`config.mk`:
```
export PLATFORM = asap7
export DESIGN_NAME = bridge_responder_flat
export DESIGN_NICKNAME = d
export VERILOG_FILES = /design/src/rtl/bridge_pkg.sv /design/src/rtl/bridge_responder_if.sv /design/src/rtl/bridge_addr_decode.sv /design/src/rtl/bridge_responder.sv /design/src/flat_wrapper.sv
export SDC_FILE = /design/constraint.sdc
export NUM_CORES = 1
export LEC_CHECK = 0
export BUFFER_PORTS_ARGS = -buffer_cell BUFx4_ASAP7_75t_R
export CAP_MARGIN = 30
export CORE_MARGIN = 1
export CORE_UTILIZATION = 53
export CORNER = WC
export DETAILED_ROUTE_END_ITERATION = 10
export GPL_TIMING_DRIVEN = 0
export PLACE_DENSITY = 0.87
export SLEW_MARGIN = 30
export SYNTH_ARGS = -nofsm -noshare
export SYNTH_HDL_FRONTEND = slang
export SYNTH_SLANG_ARGS = --single-unit
```
`constraint.sdc`:
```
# times in ps, capacitances in fF
create_clock -name clk -period 719 [get_ports clk]
set_input_delay 71.9 -clock clk [delete_from_list [all_inputs] [get_ports clk]]
set_output_delay 71.9 -clock clk [all_outputs]
set_load 0.5 [all_outputs]
```
`src/rtl/bridge_pkg.sv`:
```
`default_nettype none
// ============================================================================
//  Module   : bridge_pkg
//  Brief    : Shared types and constants for the data-side bridge responder.
//  Revision : 1.0 - initial release
// ============================================================================
package bridge_pkg;

   typedef enum logic [1:0] {
      IDLE = 2'd0,
      WAIT = 2'd1,
      RESP = 2'd2
   } state_t;

   typedef enum logic [1:0] {
      DEV_DM = 2'd0,
      DEV_T0 = 2'd1,
      DEV_T1 = 2'd2
   } dev_idx_t;

   localparam int          NDEV          = 3;
   localparam logic [31:0] TMR_WIN_BYTES = 32'd12;

   localparam logic [31:0] DEF_DM_LIMIT  = 32'h0000_2FFF;
   localparam logic [31:0] DEF_T0_BASE   = 32'h0000_7F00;
   localparam logic [31:0] DEF_T1_BASE   = 32'h0000_7F10;
   localparam int          DEF_TIMEOUT   = 16;

endpackage
`default_nettype wire

```
`src/rtl/bridge_responder_if.sv`:
```
`default_nettype none
// ============================================================================
//  Module   : bridge_responder_if
//  Brief    : CPU request/response and device handshake bundle.
//  Revision : 1.0 - initial release
// ============================================================================
interface bridge_responder_if;

   logic        req_valid;
   logic        req_ready;
   logic        req_we;
   logic [31:0] req_addr;
   logic [3:0]  req_be;
   logic [31:0] req_wdata;
   logic        resp_valid;
   logic [31:0] resp_rdata;
   logic        resp_err;
   logic [2:0]  dev_sel;
   logic        dev_we;
   logic [31:0] dev_addr;
   logic [3:0]  dev_be;
   logic [31:0] dev_wdata;
   logic [2:0]  dev_ack;
   logic [95:0] dev_rdata;

   // Responder side
   modport slave (
      input  req_valid, req_we, req_addr, req_be, req_wdata, dev_ack, dev_rdata,
      output req_ready, resp_valid, resp_rdata, resp_err,
             dev_sel, dev_we, dev_addr, dev_be, dev_wdata
   );

   // CPU/device side
   modport master (
      output req_valid, req_we, req_addr, req_be, req_wdata, dev_ack, dev_rdata,
      input  req_ready, resp_valid, resp_rdata, resp_err,
             dev_sel, dev_we, dev_addr, dev_be, dev_wdata
   );

endinterface
`default_nettype wire

```
`src/rtl/bridge_addr_decode.sv`:
```
`default_nettype none
// ============================================================================
//  Module   : bridge_addr_decode
//  Brief    : Address to one-hot device hit plus offset within the window.
//  Revision : 1.0 - initial release
// ============================================================================
module bridge_addr_decode
   import bridge_pkg::*;
#(
   parameter logic [31:0] DM_LIMIT = DEF_DM_LIMIT,
   parameter logic [31:0] T0_BASE  = DEF_T0_BASE,
   parameter logic [31:0] T1_BASE  = DEF_T1_BASE
) (
   input  logic [31:0] addr,
   output logic [2:0]  hit,
   output logic [31:0] offset
);

   logic [31:0] w_aligned;

   // Byte lanes come from be, so the low address bits never affect the decode
   assign w_aligned = {addr[31:2], 2'b00};

   // Priority range decode: DM first, then TIMER0, then TIMER1
   always_comb begin
      hit    = '0;
      offset = addr;
      if (w_aligned <= DM_LIMIT) begin
         hit[DEV_DM] = 1'b1;
      end else if ((w_aligned >= T0_BASE) &&
                   (w_aligned <= T0_BASE + TMR_WIN_BYTES - 32'd1)) begin
         hit[DEV_T0] = 1'b1;
         offset      = addr - T0_BASE;
      end else if ((w_aligned >= T1_BASE) &&
                   (w_aligned <= T1_BASE + TMR_WIN_BYTES - 32'd1)) begin
         hit[DEV_T1] = 1'b1;
         offset      = addr - T1_BASE;
      end
   end

endmodule
`default_nettype wire

```
`src/rtl/bridge_responder.sv`:
```
`default_nettype none
// ============================================================================
//  Module   : bridge_responder
//  Brief    : Single-outstanding load/store responder with device wait
//             states, timeout and registered interrupt vector.
//  Revision : 1.0 - initial release
// ============================================================================
module bridge_responder
   import bridge_pkg::*;
#(
   parameter logic [31:0] DM_LIMIT = DEF_DM_LIMIT,
   parameter logic [31:0] T0_BASE  = DEF_T0_BASE,
   parameter logic [31:0] T1_BASE  = DEF_T1_BASE,
   parameter int          TIMEOUT  = DEF_TIMEOUT
) (
   input  logic               clk,
   input  logic               rst,
   bridge_responder_if.slave  bus,
   input  logic [1:0]         dev_irq,
   output logic [5:0]         hwint
);

   localparam int            CW         = (TIMEOUT > 1) ? $clog2(TIMEOUT) : 1;
   localparam logic [CW-1:0] C_CNT_LAST = CW'(TIMEOUT - 1);

   state_t        r_state;
   state_t        w_state_nxt;
   logic          r_we;
   logic [31:0]   r_addr;
   logic [3:0]    r_be;
   logic [31:0]   r_wdata;
   logic [2:0]    r_sel;
   logic [CW-1:0] r_cnt;
   logic [31:0]   r_rdata;
   logic          r_err;
   logic [5:0]    r_hwint;

   logic [2:0]    w_hit;
   logic [31:0]   w_offset;
   logic          w_go;
   logic          w_ack;
   logic          w_last;
   logic [31:0]   w_sel_rdata;

   bridge_addr_decode #(
      .DM_LIMIT (DM_LIMIT),
      .T0_BASE  (T0_BASE),
      .T1_BASE  (T1_BASE)
   ) u_decode (
      .addr   (bus.req_addr),
      .hit    (w_hit),
      .offset (w_offset)
   );

   // A request reaches a device only when it decodes and enables a lane
   assign w_go   = (|w_hit) && (|bus.req_be);
   assign w_ack  = |(bus.dev_ack & r_sel);
   assign w_last = (r_cnt == C_CNT_LAST);

   // Read data of the selected device (r_sel is one-hot or zero)
   always_comb begin
      w_sel_rdata = '0;
      for (int i = 0; i < NDEV; i++) begin
         if (r_sel[i]) begin
            w_sel_rdata = w_sel_rdata | bus.dev_rdata[32*i +: 32];
         end
      end
   end

   // State register
   always_ff @(posedge clk) begin
      if (rst) begin
         r_state <= IDLE;
      end else begin
         r_state <= w_state_nxt;
      end
   end

   // Next-state and handshake outputs
   always_comb begin
      w_state_nxt    = r_state;
      bus.req_ready  = 1'b0;
      bus.resp_valid = 1'b0;
      bus.resp_rdata = '0;
      bus.resp_err   = 1'b0;
      bus.dev_sel    = '0;
      case (r_state)
         IDLE: begin
            bus.req_ready = 1'b1;
            if (bus.req_valid) begin
               w_state_nxt = w_go ? WAIT : RESP;
            end
         end
         WAIT: begin
            bus.dev_sel = r_sel;
            if (w_ack || w_last) begin
               w_state_nxt = RESP;
            end
         end
         RESP: begin
            bus.resp_valid = 1'b1;
            bus.resp_rdata = r_rdata;
            bus.resp_err   = r_err;
            w_state_nxt    = IDLE;
         end
         default: w_state_nxt = IDLE;
      endcase
   end

   // Request latch, wait counter and response capture
   always_ff @(posedge clk) begin
      if (rst) begin
         r_we    <= 1'b0;
         r_addr  <= '0;
         r_be    <= '0;
         r_wdata <= '0;
         r_sel   <= '0;
         r_cnt   <= '0;
         r_rdata <= '0;
         r_err   <= 1'b0;
      end else begin
         case (r_state)
            IDLE: begin
               if (bus.req_valid) begin
                  r_we    <= bus.req_we;
                  r_addr  <= w_offset;
                  r_be    <= bus.req_be;
                  r_wdata <= bus.req_wdata;
                  r_sel   <= w_go ? w_hit : 3'b000;
                  r_cnt   <= '0;
                  r_rdata <= '0;
                  r_err   <= !w_go;
               end
            end
            WAIT: begin
               r_cnt <= r_cnt + 1'b1;
               if (w_ack) begin
                  r_rdata <= r_we ? 32'd0 : w_sel_rdata;
                  r_err   <= 1'b0;
               end else if (w_last) begin
                  r_rdata <= '0;
                  r_err   <= 1'b1;
               end
            end
            default: ;
         endcase
      end
   end

   // Interrupt lines are registered regardless of the transaction state
   always_ff @(posedge clk) begin
      if (rst) begin
         r_hwint <= '0;
      end else begin
         r_hwint <= {4'b0000, dev_irq};
      end
   end

   assign bus.dev_we    = r_we;
   assign bus.dev_addr  = r_addr;
   assign bus.dev_be    = r_be;
   assign bus.dev_wdata = r_wdata;
   assign hwint         = r_hwint;

endmodule
`default_nettype wire

```
`src/flat_wrapper.sv`:
```
// flat-port wrapper written by rule: the top's interface ports become plain ports
module bridge_responder_flat import bridge_pkg::*;
#(
   parameter logic [31:0] DM_LIMIT = DEF_DM_LIMIT,
   parameter logic [31:0] T0_BASE  = DEF_T0_BASE,
   parameter logic [31:0] T1_BASE  = DEF_T1_BASE,
   parameter int          TIMEOUT  = DEF_TIMEOUT
)
  (clk, rst, dev_irq, hwint, bus_req_valid, bus_req_we, bus_req_addr, bus_req_be, bus_req_wdata, bus_dev_ack, bus_dev_rdata, bus_req_ready, bus_resp_valid, bus_resp_rdata, bus_resp_err, bus_dev_sel, bus_dev_we, bus_dev_addr, bus_dev_be, bus_dev_wdata);
  bridge_responder_if bus_i ();
  input  logic clk;
  input  logic rst;
  input  logic [1:0] dev_irq;
  output logic [5:0] hwint;
  input wire logic [$bits(bus_i.req_valid)-1:0] bus_req_valid;
  input wire logic [$bits(bus_i.req_we)-1:0] bus_req_we;
  input wire logic [$bits(bus_i.req_addr)-1:0] bus_req_addr;
  input wire logic [$bits(bus_i.req_be)-1:0] bus_req_be;
  input wire logic [$bits(bus_i.req_wdata)-1:0] bus_req_wdata;
  input wire logic [$bits(bus_i.dev_ack)-1:0] bus_dev_ack;
  input wire logic [$bits(bus_i.dev_rdata)-1:0] bus_dev_rdata;
  output wire logic [$bits(bus_i.req_ready)-1:0] bus_req_ready;
  output wire logic [$bits(bus_i.resp_valid)-1:0] bus_resp_valid;
  output wire logic [$bits(bus_i.resp_rdata)-1:0] bus_resp_rdata;
  output wire logic [$bits(bus_i.resp_err)-1:0] bus_resp_err;
  output wire logic [$bits(bus_i.dev_sel)-1:0] bus_dev_sel;
  output wire logic [$bits(bus_i.dev_we)-1:0] bus_dev_we;
  output wire logic [$bits(bus_i.dev_addr)-1:0] bus_dev_addr;
  output wire logic [$bits(bus_i.dev_be)-1:0] bus_dev_be;
  output wire logic [$bits(bus_i.dev_wdata)-1:0] bus_dev_wdata;
  assign bus_i.req_valid = bus_req_valid;
  assign bus_i.req_we = bus_req_we;
  assign bus_i.req_addr = bus_req_addr;
  assign bus_i.req_be = bus_req_be;
  assign bus_i.req_wdata = bus_req_wdata;
  assign bus_i.dev_ack = bus_dev_ack;
  assign bus_i.dev_rdata = bus_dev_rdata;
  assign bus_req_ready = bus_i.req_ready;
  assign bus_resp_valid = bus_i.resp_valid;
  assign bus_resp_rdata = bus_i.resp_rdata;
  assign bus_resp_err = bus_i.resp_err;
  assign bus_dev_sel = bus_i.dev_sel;
  assign bus_dev_we = bus_i.dev_we;
  assign bus_dev_addr = bus_i.dev_addr;
  assign bus_dev_be = bus_i.dev_be;
  assign bus_dev_wdata = bus_i.dev_wdata;
  bridge_responder #(.DM_LIMIT(DM_LIMIT), .T0_BASE(T0_BASE), .T1_BASE(T1_BASE), .TIMEOUT(TIMEOUT)) u_core (.clk(clk), .rst(rst), .bus(bus_i), .dev_irq(dev_irq), .hwint(hwint));
endmodule
```
Word level (Yosys, flattened, before mapping)
Index checks and enable logic that the tools add are counted.
Operators by class
  add/sub/neg operators: 3
  muxes and demuxes: 32
  bitwise gates (word level): 3
  eq/ne operators: 6
  order comparisons: 5
  reduce and logical (&&, ||, !) cells: 14
Operators with widths (number)
  32-bit 2-to-1 mux: 11
  32-bit by 15-bit >= comparator with 1-bit output, second input constant: 2
  32-bit by 15-bit less-or-equal comparator with 1-bit output, second input constant: 2
  32-bit OR: 2
  32-bit one-hot mux with 2 select lines: 1
  32-bit by 15-bit subtractor with 32-bit output, second input constant: 2
  32-bit by 14-bit less-or-equal comparator with 1-bit output, second input constant: 1
  1-bit 2-to-1 mux: 10
  2-bit 2-to-1 mux: 4
  4-bit one-hot mux with 2 select lines: 1
  3-bit 2-to-1 mux: 2
  2-bit AND reduction: 3
  3-bit OR reduction: 2
  4-bit by 1-bit adder with 4-bit output, second input constant: 1
  4-bit == test, second input constant: 1
  4-bit 2-to-1 mux: 1
  2-bit one-hot mux with 2 select lines: 1
  4-bit OR reduction: 1
  3-bit AND: 1
  1-bit logical AND: 3
  3-bit by 1-bit != test with 1-bit output, second input constant: 1
  3-bit AND reduction: 1
  2-bit by 1-bit == test with 1-bit output, second input constant: 1
  2-bit == test, second input constant: 1
  other kinds (7): 7
Storage, ports and cells
  register bits after elaboration: 117
  output and inout port bits: 113
  bits of input ports: 173
  word-level logic and storage cells: 74

Depth between registers and ports, before layout
Gate-level depths: netlist of the first run.
  depth after elaboration: 10
  gate-level depth with buffers: 7
  depth with buffers taken out: 5

Modules after synthesis
From an unflattened synthesis of the first run, not the netlist that was laid out.
Unflattened totals
  cells, all modules: 722
  area total of the unflattened synthesis: 86.328 um^2
Modules (own cells, without submodules)
  bridge_responder: cells an instance 672, area each 81.867 um^2, instances 1, sequential area each 32.951 um^2
  bridge_addr_decode: cells an instance 50, area each 4.461 um^2, instances 1, sequential area each 0.000 um^2

Worst setup path after synthesis of the first run
No wires, ideal clock.
  path kind: register to register
  start: register u_core.r_state[0]
  end: register u_core.r_rdata[11]
  path buffers: 2
  arrival: 394.6 ps
  data required time: 689.2 ps
  path slack: 294.6 ps
  setup time: 29.8 ps
  stages on the path, launching flop included: 8
  path through: DFFHQNx1 > INVx1 > OA21x2 > AO32x1 > BUFx6f > OR2x2 > BUFx6f > OAI22x1
On the way
  word-level cells in the longest chain between the ends: 3
  elaborated cells between the ends (all ways): 7
  those cells by class: 3 x eq/ne; 1 x mux; 3 x reduce/logical
RTL lines
  start: declaration: RTL line bridge_responder.sv:26  | state_t r_state;
  start signal: assignment: RTL line bridge_responder.sv:75  | r_state <= w_state_nxt;
  2-bit by 1-bit == test with 1-bit output / 2-bit zero test (equally long branches): RTL line bridge_responder.sv:122  | case (r_state)
  3-bit by 1-bit != test with 1-bit output (no line), or another cell as far along
  3-bit AND reduction (no line)
  end signal: assignment: RTL line bridge_responder.sv:138  | r_rdata <= r_we ? 32'd0 : w_sel_rdata;
  end: declaration: RTL line bridge_responder.sv:34  | logic [31:0] r_rdata;
Several ways; a longest one is shown, not always the timed one.
A chain may end at the register's enable or synchronous reset.

Worst setup path after layout of the first run
  start: register u_core.r_state[1]
  end: output port bus_resp_rdata[4]
On the way
  word-level cells in the longest chain between the ends: 2
RTL lines
  2-bit == test: RTL line bridge_responder.sv:87  | case (r_state)
  32-bit 2-to-1 mux: RTL line bridge_responder.sv:87
  end: declaration: RTL line flat_wrapper.sv:24  | output wire logic [$bits(bus_i.resp_rdata)-1:0] bus_resp_rdata;
No other way between the ends.

==> results of run 1 <==
## sequential cells by signal, indices dropped and copies added, names as in the netlist
| name | count |
|---|---|
| u_core.bus.dev_wdata | 32 |
| u_core.r_cnt | 4 |
| u_core.r_err | 1 |
| u_core.hwint | 2 |
| u_core.r_rdata | 32 |
| u_core.bus.dev_addr | 32 |
| u_core.bus.dev_we | 1 |
| u_core.bus.dev_be | 4 |
| u_core.r_state | 2 |
| u_core.r_sel | 3 |
## logic make-up after synthesis
logic type | count (synthesis)
buf+inv | 213
other cells | 1
compound gates | 163
flops | 113
simple gates | 189
## metal layers
layer	vias to the layer above	part of all wire (%)	GRT usage [%]
M7	-	0	0
M6	0	0	0
M5	0	5.3	3.97
M4	145	16	8.06
M3	560	44	23.9
M2	3618	35	26.2
M1	2854	-	-
## area by class of cell
type	count	area [µm²]
multi-input cells	352	37.2
fillers	792	34.1
flip-flops and latches	113	33.0
repair buffers	293	29.5
plain buffers	128	9.77
clock buffers	26	5.00
inverters	85	3.72
well taps	92	2.68
clock inverters	6	0.437
tie cells	4	0.175
## layout by cell type, fill, tap and decap left out
cell        n
AND2x2     23
AND3x1     16
AND4x1      1
AO21x1      5
AO222x2    22
AO22x1     11
AO32x1     15
AOI21x1    16
BUFx10     20
BUFx2     129
BUFx24      1
BUFx3      10
BUFx4     281
BUFx4f      2
BUFx6f      4
DFFHQNx1  113
INVx1      85
INVx3       6
NAND2x1     9
NAND3x1     1
NOR2x1     56
OA211x2    62
OA21x2     18
OAI21x1     2
OAI22x1    12
OR2x2      64
OR3x1       9
OR4x1       6
OR4x2       2
OR5x1       2
TIELOx1     4
## where the power goes
part           switching [mW]  internal [mW]  leakage, nW  total [mW]
combinational          0.0256         0.0517         1410      0.0787
sequential            0.00205          0.156          306       0.158
clock                  0.0604          0.114          108       0.175
## worst min-delay path, cell delays in order
cell	delay, ps
BUFx2	23
BUFx4	37
AND2x2	29
## how the worst max path moves through the flow
stage                                      end  slack, ps
6_report                     bus_resp_rdata[4]        148
5_1_grt                     bus_resp_rdata[20]        127
4_1_cts                      bus_resp_rdata[4]        144
3_5_place_dp   u_core.r_rdata[14]$_SDFFE_PP0P_        255
3_3_place_gp   u_core.r_rdata[15]$_SDFFE_PP0P_        258
2_1_floorplan  u_core.r_rdata[11]$_SDFFE_PP0P_        295
## stage by stage
stage	hold slack, ps	util (%)	area [µm²]	cells
2_1_floorplan	77.8	-	83.8	682
3_3_place_gp	79.0	74.0	115	1054
3_5_place_dp	80.0	74.0	115	1054
4_1_cts	1.19	78.0	121	1098
5_1_grt	12.1	78.1	121	1099
6_report	17.7	78.1	121	1099
## repair_timing
action                                 CTS  global route
endpoints found under the hold margin   12             1
gates resized for setup                  0             0
hold buffers                            12             1
==> impl_metrics.tcl, run 1 <==
set metrics [dict create \
    status "finished clean" \
    power_uw 411 \
    synth_area_um2 83.7 \
    hpwl_mm 1.77 \
    start_kind "register" \
    yosysMostFrequentCell "BUFx2" \
    synth_top_area_cell "DFFHQNx1" \
    ys_seq_area_share_pct 39.4 \
    cts.repair_timing.setup_buffer_count 0 \
    synth-simple-area-share_pct 20.1 \
    rows 46 \
    r2r.worst_path.cells 7 \
    critPathCaptureType "output pin" \
    drive_gt1_share_pct 64.0 \
    slew_viol_final 0 \
    slew_headroom_pct 66.7 \
    m3WireLength_um 969 \
    hold_viol 0 \
    skew_ps 8.48 \
    synthXorXnorAreaFrac_pct 0 \
    cap_viol_max_count 0 \
    clockBufferDepth 2 \
    syn_avg_cell_area_um2 0.123 \
    dp_slack_ps 255 \
    cp_num_buf_inv 4 \
    syn_inst 679 \
    drc 0 \
    crit_arrival_ps 499 \
    die_w_um 14.6 \
    async_flop_share_pct 0 \
    gp_congestion 0.606 \
    cp-startpoint "u_core.r_state[1]$_SDFFE_PP0P_" \
    cts_root_buf "BUFx4" \
    whs_path_depth 3 \
    p_per_area_mw_per_mm2 3390 \
    r2r-end "u_core.r_rdata[14]$_SDFFE_PP0P_" \
    initial_core_util_pct 53.8 \
    coreArea_um2 156 \
    grt_max_degree 17 \
    drtPass1Iterations 4 \
    hp-class "in -> reg" \
    critPathKind "reg -> out" \
    ys_ff_latch 113 \
    synth_warnings 1 \
    p_leak_nw 1830 \
    crit_cells 6 \
    cp.required_ps 647 \
    worstSkewPairLatency_ps 122 \
    fin_setup_tns_ps 0 \
    synthTopCellsByArea "DFFHQNx1, BUFx2, OA211x2" \
    synth_ff_type "DFFHQNx1" \
    avgViaCountPerCell 6.53 \
    chipHeight_um 14.6 \
    setup_ws_ps 148 \
    io_pins 286 \
    syn2layout_area_growth_pct 45.1 \
    synth_comb_area_leader "compound AO/OA/AOI/OAI gates" \
    grt_pass1_wl_mm 3.41 \
    nets 1167 \
    cts_sinks 113 \
    vias 7177 \
    crit_top_cell "BUFx2" \
    grt_pass1_vias 6988 \
    dieArea_um2 212 \
    grt_usage_pct 12.6 \
    path_max_fanout 10 \
    cts_buffers 17 \
    cp_cell_sequence "BUFx2 > INVx1 > NAND2x1 > BUFx2 > NOR2x1 > BUFx4" \
    synthAdderAreaFrac_pct 0 \
    ant_nets 0 \
    synth_compound_area_share_pct 24.4 \
    cp_slowest_cell "BUFx2" \
    drt-total-wl_mm 2.21 \
    cts_max_level 4 \
    drt-m2-wl_um 774 \
    synth_top_area_share_pct 39.4 \
    synth_cell_types 26 \
    period_minus_slack_ps 571 \
    hold_start "dev_irq[0]" \
    n_antenna_cell 0 \
    min_to "u_core.hwint[0]$_SDFF_PP0_" \
    critPathTopFamily "buffers and inverters" \
    worst_slew_pin_slew_ps 107 \
    synth_top_cells_by_count "BUFx2, DFFHQNx1, INVx1, OR2x2, OA211x2" \
    r2r_slack_ps 244 \
    setup_viol 0 \
    fmax_ghz 1.75 \
    slowest_delay_ps 83 \
    rsz0062_at_grt "false" \
    route.m4.wl_um 344 \
    timing.rr.start "u_core.r_state[0]$_SDFFE_PP0P_" \
    cts.clk_slew.worst_paths_ps 21 \
    drtIter0Drc 131 \
    portBuffers 280 \
    post_drt_wl_per_cell_um 2.01 \
    grt.overflow.total 0 \
    tritoncts "built" \
    fin_crit_sh_pct 79.4 \
    peakVddDrop_uv 2070 \
]
Note: power is estimated with default switching activity, not from simulation.
==> inputs of run 2 (changes only) <==
--- a/config.mk
+++ b/config.mk
@@ -8,11 +8,11 @@
 export BUFFER_PORTS_ARGS = -buffer_cell BUFx4_ASAP7_75t_R
 export CAP_MARGIN = 30
 export CORE_MARGIN = 1
-export CORE_UTILIZATION = 53
+export CORE_UTILIZATION = 45
 export CORNER = WC
 export DETAILED_ROUTE_END_ITERATION = 10
 export GPL_TIMING_DRIVEN = 0
-export PLACE_DENSITY = 0.87
+export PLACE_DENSITY = 0.79
 export SLEW_MARGIN = 30
 export SYNTH_ARGS = -nofsm -noshare
 export SYNTH_HDL_FRONTEND = slang
==> constraint.sdc (replaced) <==
# times in ps, capacitances in fF
create_clock -name clk -period 485 [get_ports clk]
set_input_delay 48.5 -clock clk [delete_from_list [all_inputs] [get_ports clk]]
set_output_delay 48.5 -clock clk [all_outputs]
set_load 0.5 [all_outputs]
==> run 2 against run 1 <==
Net effect:
- clock power is 72% higher
- first-iteration DRC count is 31% higher
- die area is 15% higher
- worst setup slack worse by 130 ps
- worst hold slack worse by 5.8 ps
- count of clock-buffer cells in the layout stayed put
- cell count is 3.4% higher
==> impl_metrics.tcl, run 2 (synthesis gave the netlist of run 1 again) <==
set metrics [dict create \
    status "finished clean" \
    rsz0062_at_grt "false" \
    drc 0 \
    p_per_area_mw_per_mm2 5220 \
    r2r-end "u_core.r_rdata[6]$_SDFFE_PP0P_" \
    rows 50 \
    n_antenna_cell 0 \
    drive_gt1_share_pct 65.3 \
    cts_max_level 4 \
    grt_pass1_vias 7066 \
    hold_start "bus_req_addr[7]" \
    fmax_ghz 2.14 \
    cts_buffers 17 \
    r2r_slack_ps 32 \
    grt.overflow.total 0 \
    critPathTopFamily "flip-flops" \
    grt_usage_pct 11.4 \
    chipHeight_um 15.6 \
    io_pins 286 \
    cp_num_buf_inv 2 \
    cp.required_ps 437 \
    multi_input_area_um2 37.3 \
    grt_pass1_wl_mm 3.52 \
    post_drt_wl_per_cell_um 2.03 \
    cts_sinks 113 \
    drt-total-wl_mm 2.31 \
    hpwl_mm 1.78 \
    crit_arrival_ps 419 \
    layout_commonest_cell "BUFx4" \
    critPathKind "reg -> out" \
    fin_setup_tns_ps 0 \
    dp_slack_ps 27.2 \
    initial_core_util_pct 45.6 \
    nets 1196 \
    skew_ps 7.96 \
    die_w_um 15.6 \
    final_cell_mix "BUFx4, BUFx2, DFFHQNx1" \
    clockBufferDepth 2 \
    slowest_delay_ps 119 \
    dieArea_um2 245 \
    worst_slew_pin_slew_ps 102 \
    cts.clk_slew.worst_paths_ps 21 \
    setup_ws_ps 17.2 \
    fillCellCount 967 \
    vias 7367 \
    timing.rr.start "u_core.r_sel[0]$_SDFFE_PP0P_" \
    r2r.worst_path.cells 7 \
    whs_path_depth 4 \
    cts_root_buf "BUFx4" \
    syn2layout_area_growth_pct 49.7 \
    path_max_fanout 10 \
    critPathCaptureType "output pin" \
    seqCellArea_um2 33.0 \
    drtIter0Drc 172 \
    gp_congestion 0.563 \
    slew_headroom_pct 68.2 \
    fin_crit_sh_pct 96.5 \
    hp-class "in -> reg" \
    peakVddDrop_uv 2860 \
    coreArea_um2 184 \
    drtPass1Iterations 4 \
    setup_viol 0 \
    slew_viol_final 0 \
    period_minus_slack_ps 468 \
    cp-startpoint "u_core.r_state[0]$_SDFFE_PP0P_" \
    cap_viol_max_count 0 \
    tritoncts "built" \
    p_leak_nw 1900 \
    portBuffers 280 \
    worstSkewPairLatency_ps 123 \
    cp_cell_sequence "NAND2x2 > BUFx6f > NOR2x1 > BUFx4" \
    min_to "u_core.r_sel[1]$_SDFFE_PP0P_" \
    avgViaCountPerCell 6.49 \
    start_kind "register" \
    cp_slowest_cell "DFFHQNx2" \
    hold_viol 0 \
    grt_max_degree 20 \
    ant_nets 0 \
]
==> run 2: changes by cell type in the layout (fill, tap and decap cells not counted), moves of 2 or more <==
cell / previous run / this run
BUFx24: 1 / 3
INVx2: 0 / 2
BUFx6f: 4 / 10
INVx5: 0 / 2
BUFx2: 129 / 149
INVx1: 85 / 83
INVx3: 6 / 3
==> run 2: cell type report <==
cell class	count	area share [%]
multi-input cells	352	29.7
flip-flops and latches	113	26.3
repair buffers	323	25.4
plain buffers	127	8.03
clock buffers	26	4.64
inverters	85	2.99
well taps	100	2.33
clock inverters	6	0.430
tie cells	4	0.140
==> run 2: timing repair <==
action | CTS | global route
resized for setup | 11 | 13
hold buffers | 37 | 0
cloned | 0 | 2
pin swaps | 0 | 0
setup buffers | 0 | 4
hold endpoints to repair | 14 | 0
setup endpoints to repair | 31 | 41
==> run 2: worst max path at each step <==
stage	end	slack (ps)	cells past startpoint
floorplan	u_core.r_rdata[11]$_SDFFE_PP0P_	61	7
global placement	u_core.r_rdata[9]$_SDFFE_PP0P_	31	7
detailed placement	u_core.r_rdata[11]$_SDFFE_PP0P_	27	7
CTS	bus_resp_rdata[22]	-0.3	6
global route	bus_resp_rdata[22]	3	4
finish	bus_resp_rdata[25]	17	4
==> run 2: stage by stage <==
stage	utilization (%)	power, mW	instance area [µm²]	cells	hold slack [ps]
6_report	68.2	0.654	125	1136	11.9
5_1_grt	68.2	0.669	125	1136	7.34
4_1_cts	67.8	0.655	125	1130	8.95
3_5_place_dp	62.8	0.355	115	1062	80.1
3_3_place_gp	62.8	0.354	115	1062	79.2
2_1_floorplan	-	0.299	83.8	682	58.1
==> run 2: report_power, final <==
part           total, mW  switching, mW  internal, mW
combinational      0.119         0.0387        0.0791
clock              0.301         0.0973         0.204
sequential         0.234        0.00298         0.231
total              0.654          0.139         0.513
==> run 2: layer usage <==
layer  vias up  track usage, %  wire length (µm)
M7           -               0                 0
M6           0               0                 0
M5           0            5.42               194
M4         195            6.05               247
M3         496            21.7              1030
M2        3764            23.0               835
M1        2912               -                 -
==> run 2: worst register-to-register path: cells and delay by family (launching register included) <==
kind / cells / stage delay (ps)
buffers and inverters: 3 / 120
AOI/OAI and AO/OA: 3 / 178
DFF: 1 / 85
and+or+nand+nor: 1 / 44
==> inputs of run 3 (changes only) <==
--- a/config.mk
+++ b/config.mk
@@ -8,11 +8,12 @@
 export BUFFER_PORTS_ARGS = -buffer_cell BUFx4_ASAP7_75t_R
 export CAP_MARGIN = 30
 export CORE_MARGIN = 1
-export CORE_UTILIZATION = 45
+export CORE_UTILIZATION = 46
 export CORNER = WC
+export CTS_BUF_LIST = BUFx4_ASAP7_75t_R BUFx8_ASAP7_75t_R
 export DETAILED_ROUTE_END_ITERATION = 10
 export GPL_TIMING_DRIVEN = 0
-export PLACE_DENSITY = 0.79
+export PLACE_DENSITY = 0.8
 export SLEW_MARGIN = 30
 export SYNTH_ARGS = -nofsm -noshare
 export SYNTH_HDL_FRONTEND = slang
==> run 3 against run 2 <==
Net effect:
- first-iteration DRC count shrank 11%
- clock power shrank 31%
- power shrank 15%
- worst hold slack lost 4.7 ps
- die area shrank 1.9%
- via count shrank 1.7%
- design area shrank 2.1%
- critical path depth grew 2
- global-route usage is essentially flat
- clock skew shrank 1.5 ps
- utilization grew 0.73 points
- combinational power is essentially flat
- critical path type unchanged
==> impl_metrics.tcl, run 3 (synthesis gave the netlist of run 1 again) <==
set metrics [dict create \
    status "finished clean" \
    clock_power_share_pct 37.0 \
    hp-class "in -> reg" \
    drtPass1Iterations 3 \
    cts_max_level 4 \
    drive_gt1_share_pct 64.8 \
    coreArea_um2 178 \
    hold_viol 0 \
    portBuffers 280 \
    io_pins 286 \
    cp_num_buf_inv 4 \
    grt_usage_pct 11.4 \
    cts_sinks 113 \
    critPathCaptureType "output pin" \
    die_w_um 15.5 \
    cts_buffers 17 \
    cp.required_ps 437 \
    cp_slowest_cell "DFFHQNx1" \
    drt-total-wl_mm 2.29 \
    worstSkewPairLatency_ps 113 \
    stdcell_area_um2 123 \
    grt.overflow.total 0 \
    clockBufferDepth 2 \
    p_leak_nw 1840 \
    peakVddDrop_uv 2090 \
    ant_nets 0 \
    fillCellCount 950 \
    worst_slew_pin_slew_ps 105 \
    chipHeight_um 15.5 \
    avgViaCountPerCell 6.43 \
    critPathTopFamily "buffers and inverters" \
    layout_commonest_cell "BUFx4" \
    nets 1187 \
    n_antenna_cell 0 \
    power.switching_uw 135 \
    syn2layout_area_growth_pct 46.5 \
    path_max_fanout 8 \
    critPathKind "reg -> out" \
    skew_ps 6.42 \
    cts_root_buf "BUFx4" \
    cts.clk_slew.worst_paths_ps 24 \
    place_area_um2 115 \
    grt_max_degree 20 \
    slew_viol_final 0 \
    cp_cell_sequence "BUFx6f > INVx1 > NAND2x2 > BUFx4f > NOR2x1 > BUFx4" \
    drc 0 \
    setup_viol 0 \
    drtIter0Drc 153 \
    grt_pass1_wl_mm 3.45 \
    vias 7239 \
    cap_viol_max_count 0 \
    crit_arrival_ps 419 \
    rows 49 \
    slowest_delay_ps 87 \
    dp_slack_ps 28.1 \
    grt_pass1_vias 6885 \
    p_per_area_mw_per_mm2 4560 \
    p_seq_share_pct 41.8 \
    post_drt_wl_per_cell_um 2.03 \
    tritoncts "built" \
    hpwl_mm 1.78 \
    combPwrFrac_pct 21.3 \
    fmax_ghz 2.14 \
    final_cell_mix "BUFx4, BUFx2, DFFHQNx1" \
    sw_frac_of_total_pct 24.1 \
    fin_crit_sh_pct 96.4 \
    gp_congestion 0.565 \
    period_minus_slack_ps 467 \
    p_int_uw 423 \
    initial_core_util_pct 47.1 \
    setup_ws_ps 17.6 \
    slew_headroom_pct 67.2 \
    start_kind "register" \
    dieArea_um2 240 \
    power_uw 559 \
]
## run 3: power by group through the flow
stage,clock [mW],sequential (mW),combinational [mW]
floorplan,0,0.240,0.0589
global placement,0,0.240,0.114
detailed placement,0,0.241,0.114
CTS,0.209,0.234,0.117
global route,0.217,0.234,0.124
finish,0.207,0.234,0.119
## run 3: cell type report
class | instances | area (µm²) | share of cell area (%)
Inverter | 85 | 3.73 | 3.04
Clock buffer | 20 | 3.35 | 2.73
Sequential cell | 113 | 33.0 | 26.9
Clock inverter | 12 | 1.02 | 0.832
Tap cell | 98 | 2.86 | 2.33
Timing Repair Buffer | 314 | 31.3 | 25.5
Tie cell | 4 | 0.175 | 0.143
Multi-Input combinational cell | 352 | 37.3 | 30.4
Buffer | 127 | 10.0 | 8.18
## run 3: stage by stage
step	std cells	util, %	hold slack [ps]	TNS [ps]
after global routing	1125	69.0	0.134	-5.26
after detailed placement	1060	64.8	80.1	0
after floorplan	682	-	58.1	0
after CTS	1107	68.0	1.79	0
final	1125	69.0	7.26	0
after global placement	1060	64.8	79.1	0
## run 3: routing by layer
layer / wire, µm / up-vias / global-route usage, % / share of wire, %
M7: 0 / - / 0 / 0
M6: 0 / 0 / 0 / 0
M5: 196 / 0 / 6.22 / 8.6
M4: 253 / 205 / 5.36 / 11
M3: 1000 / 484 / 20.9 / 44
M2: 832 / 3656 / 23.7 / 36
M1: - / 2894 / - / -
## run 3: worst reg2reg max path: cells and delay by family (launching register included)
kind	cells	stage delay [ps]
buffers and inverters	3	125
flip-flops	1	119
AND/OR/NAND/NOR	1	45
AO/OA/AOI/OAI	3	143
## run 3: repair_timing
item | CTS | global route
setup endpoints to repair | 31 | 48
setup buffers | 1 | 5
hold buffers | 15 | 10
endpoints found under the hold margin | 13 | 6
resized for setup | 12 | 12
gates cloned | 0 | 3
## run 3: worst paths after layout
kind                                                       from                               to  cells after the start  slack, ps
worst min-delay path                                        rst   u_core.r_rdata[0]$_SDFFE_PP0P_                      3          7
worst min register to register  u_core.r_rdata[18]$_SDFFE_PP0P_  u_core.r_rdata[18]$_SDFFE_PP0P_                      1         80
worst max register to register   u_core.r_state[0]$_SDFFE_PP0P_   u_core.r_rdata[6]$_SDFFE_PP0P_                      7         27
worst max-delay path             u_core.r_state[1]$_SDFFE_PP0P_               bus_resp_rdata[25]                      6         18
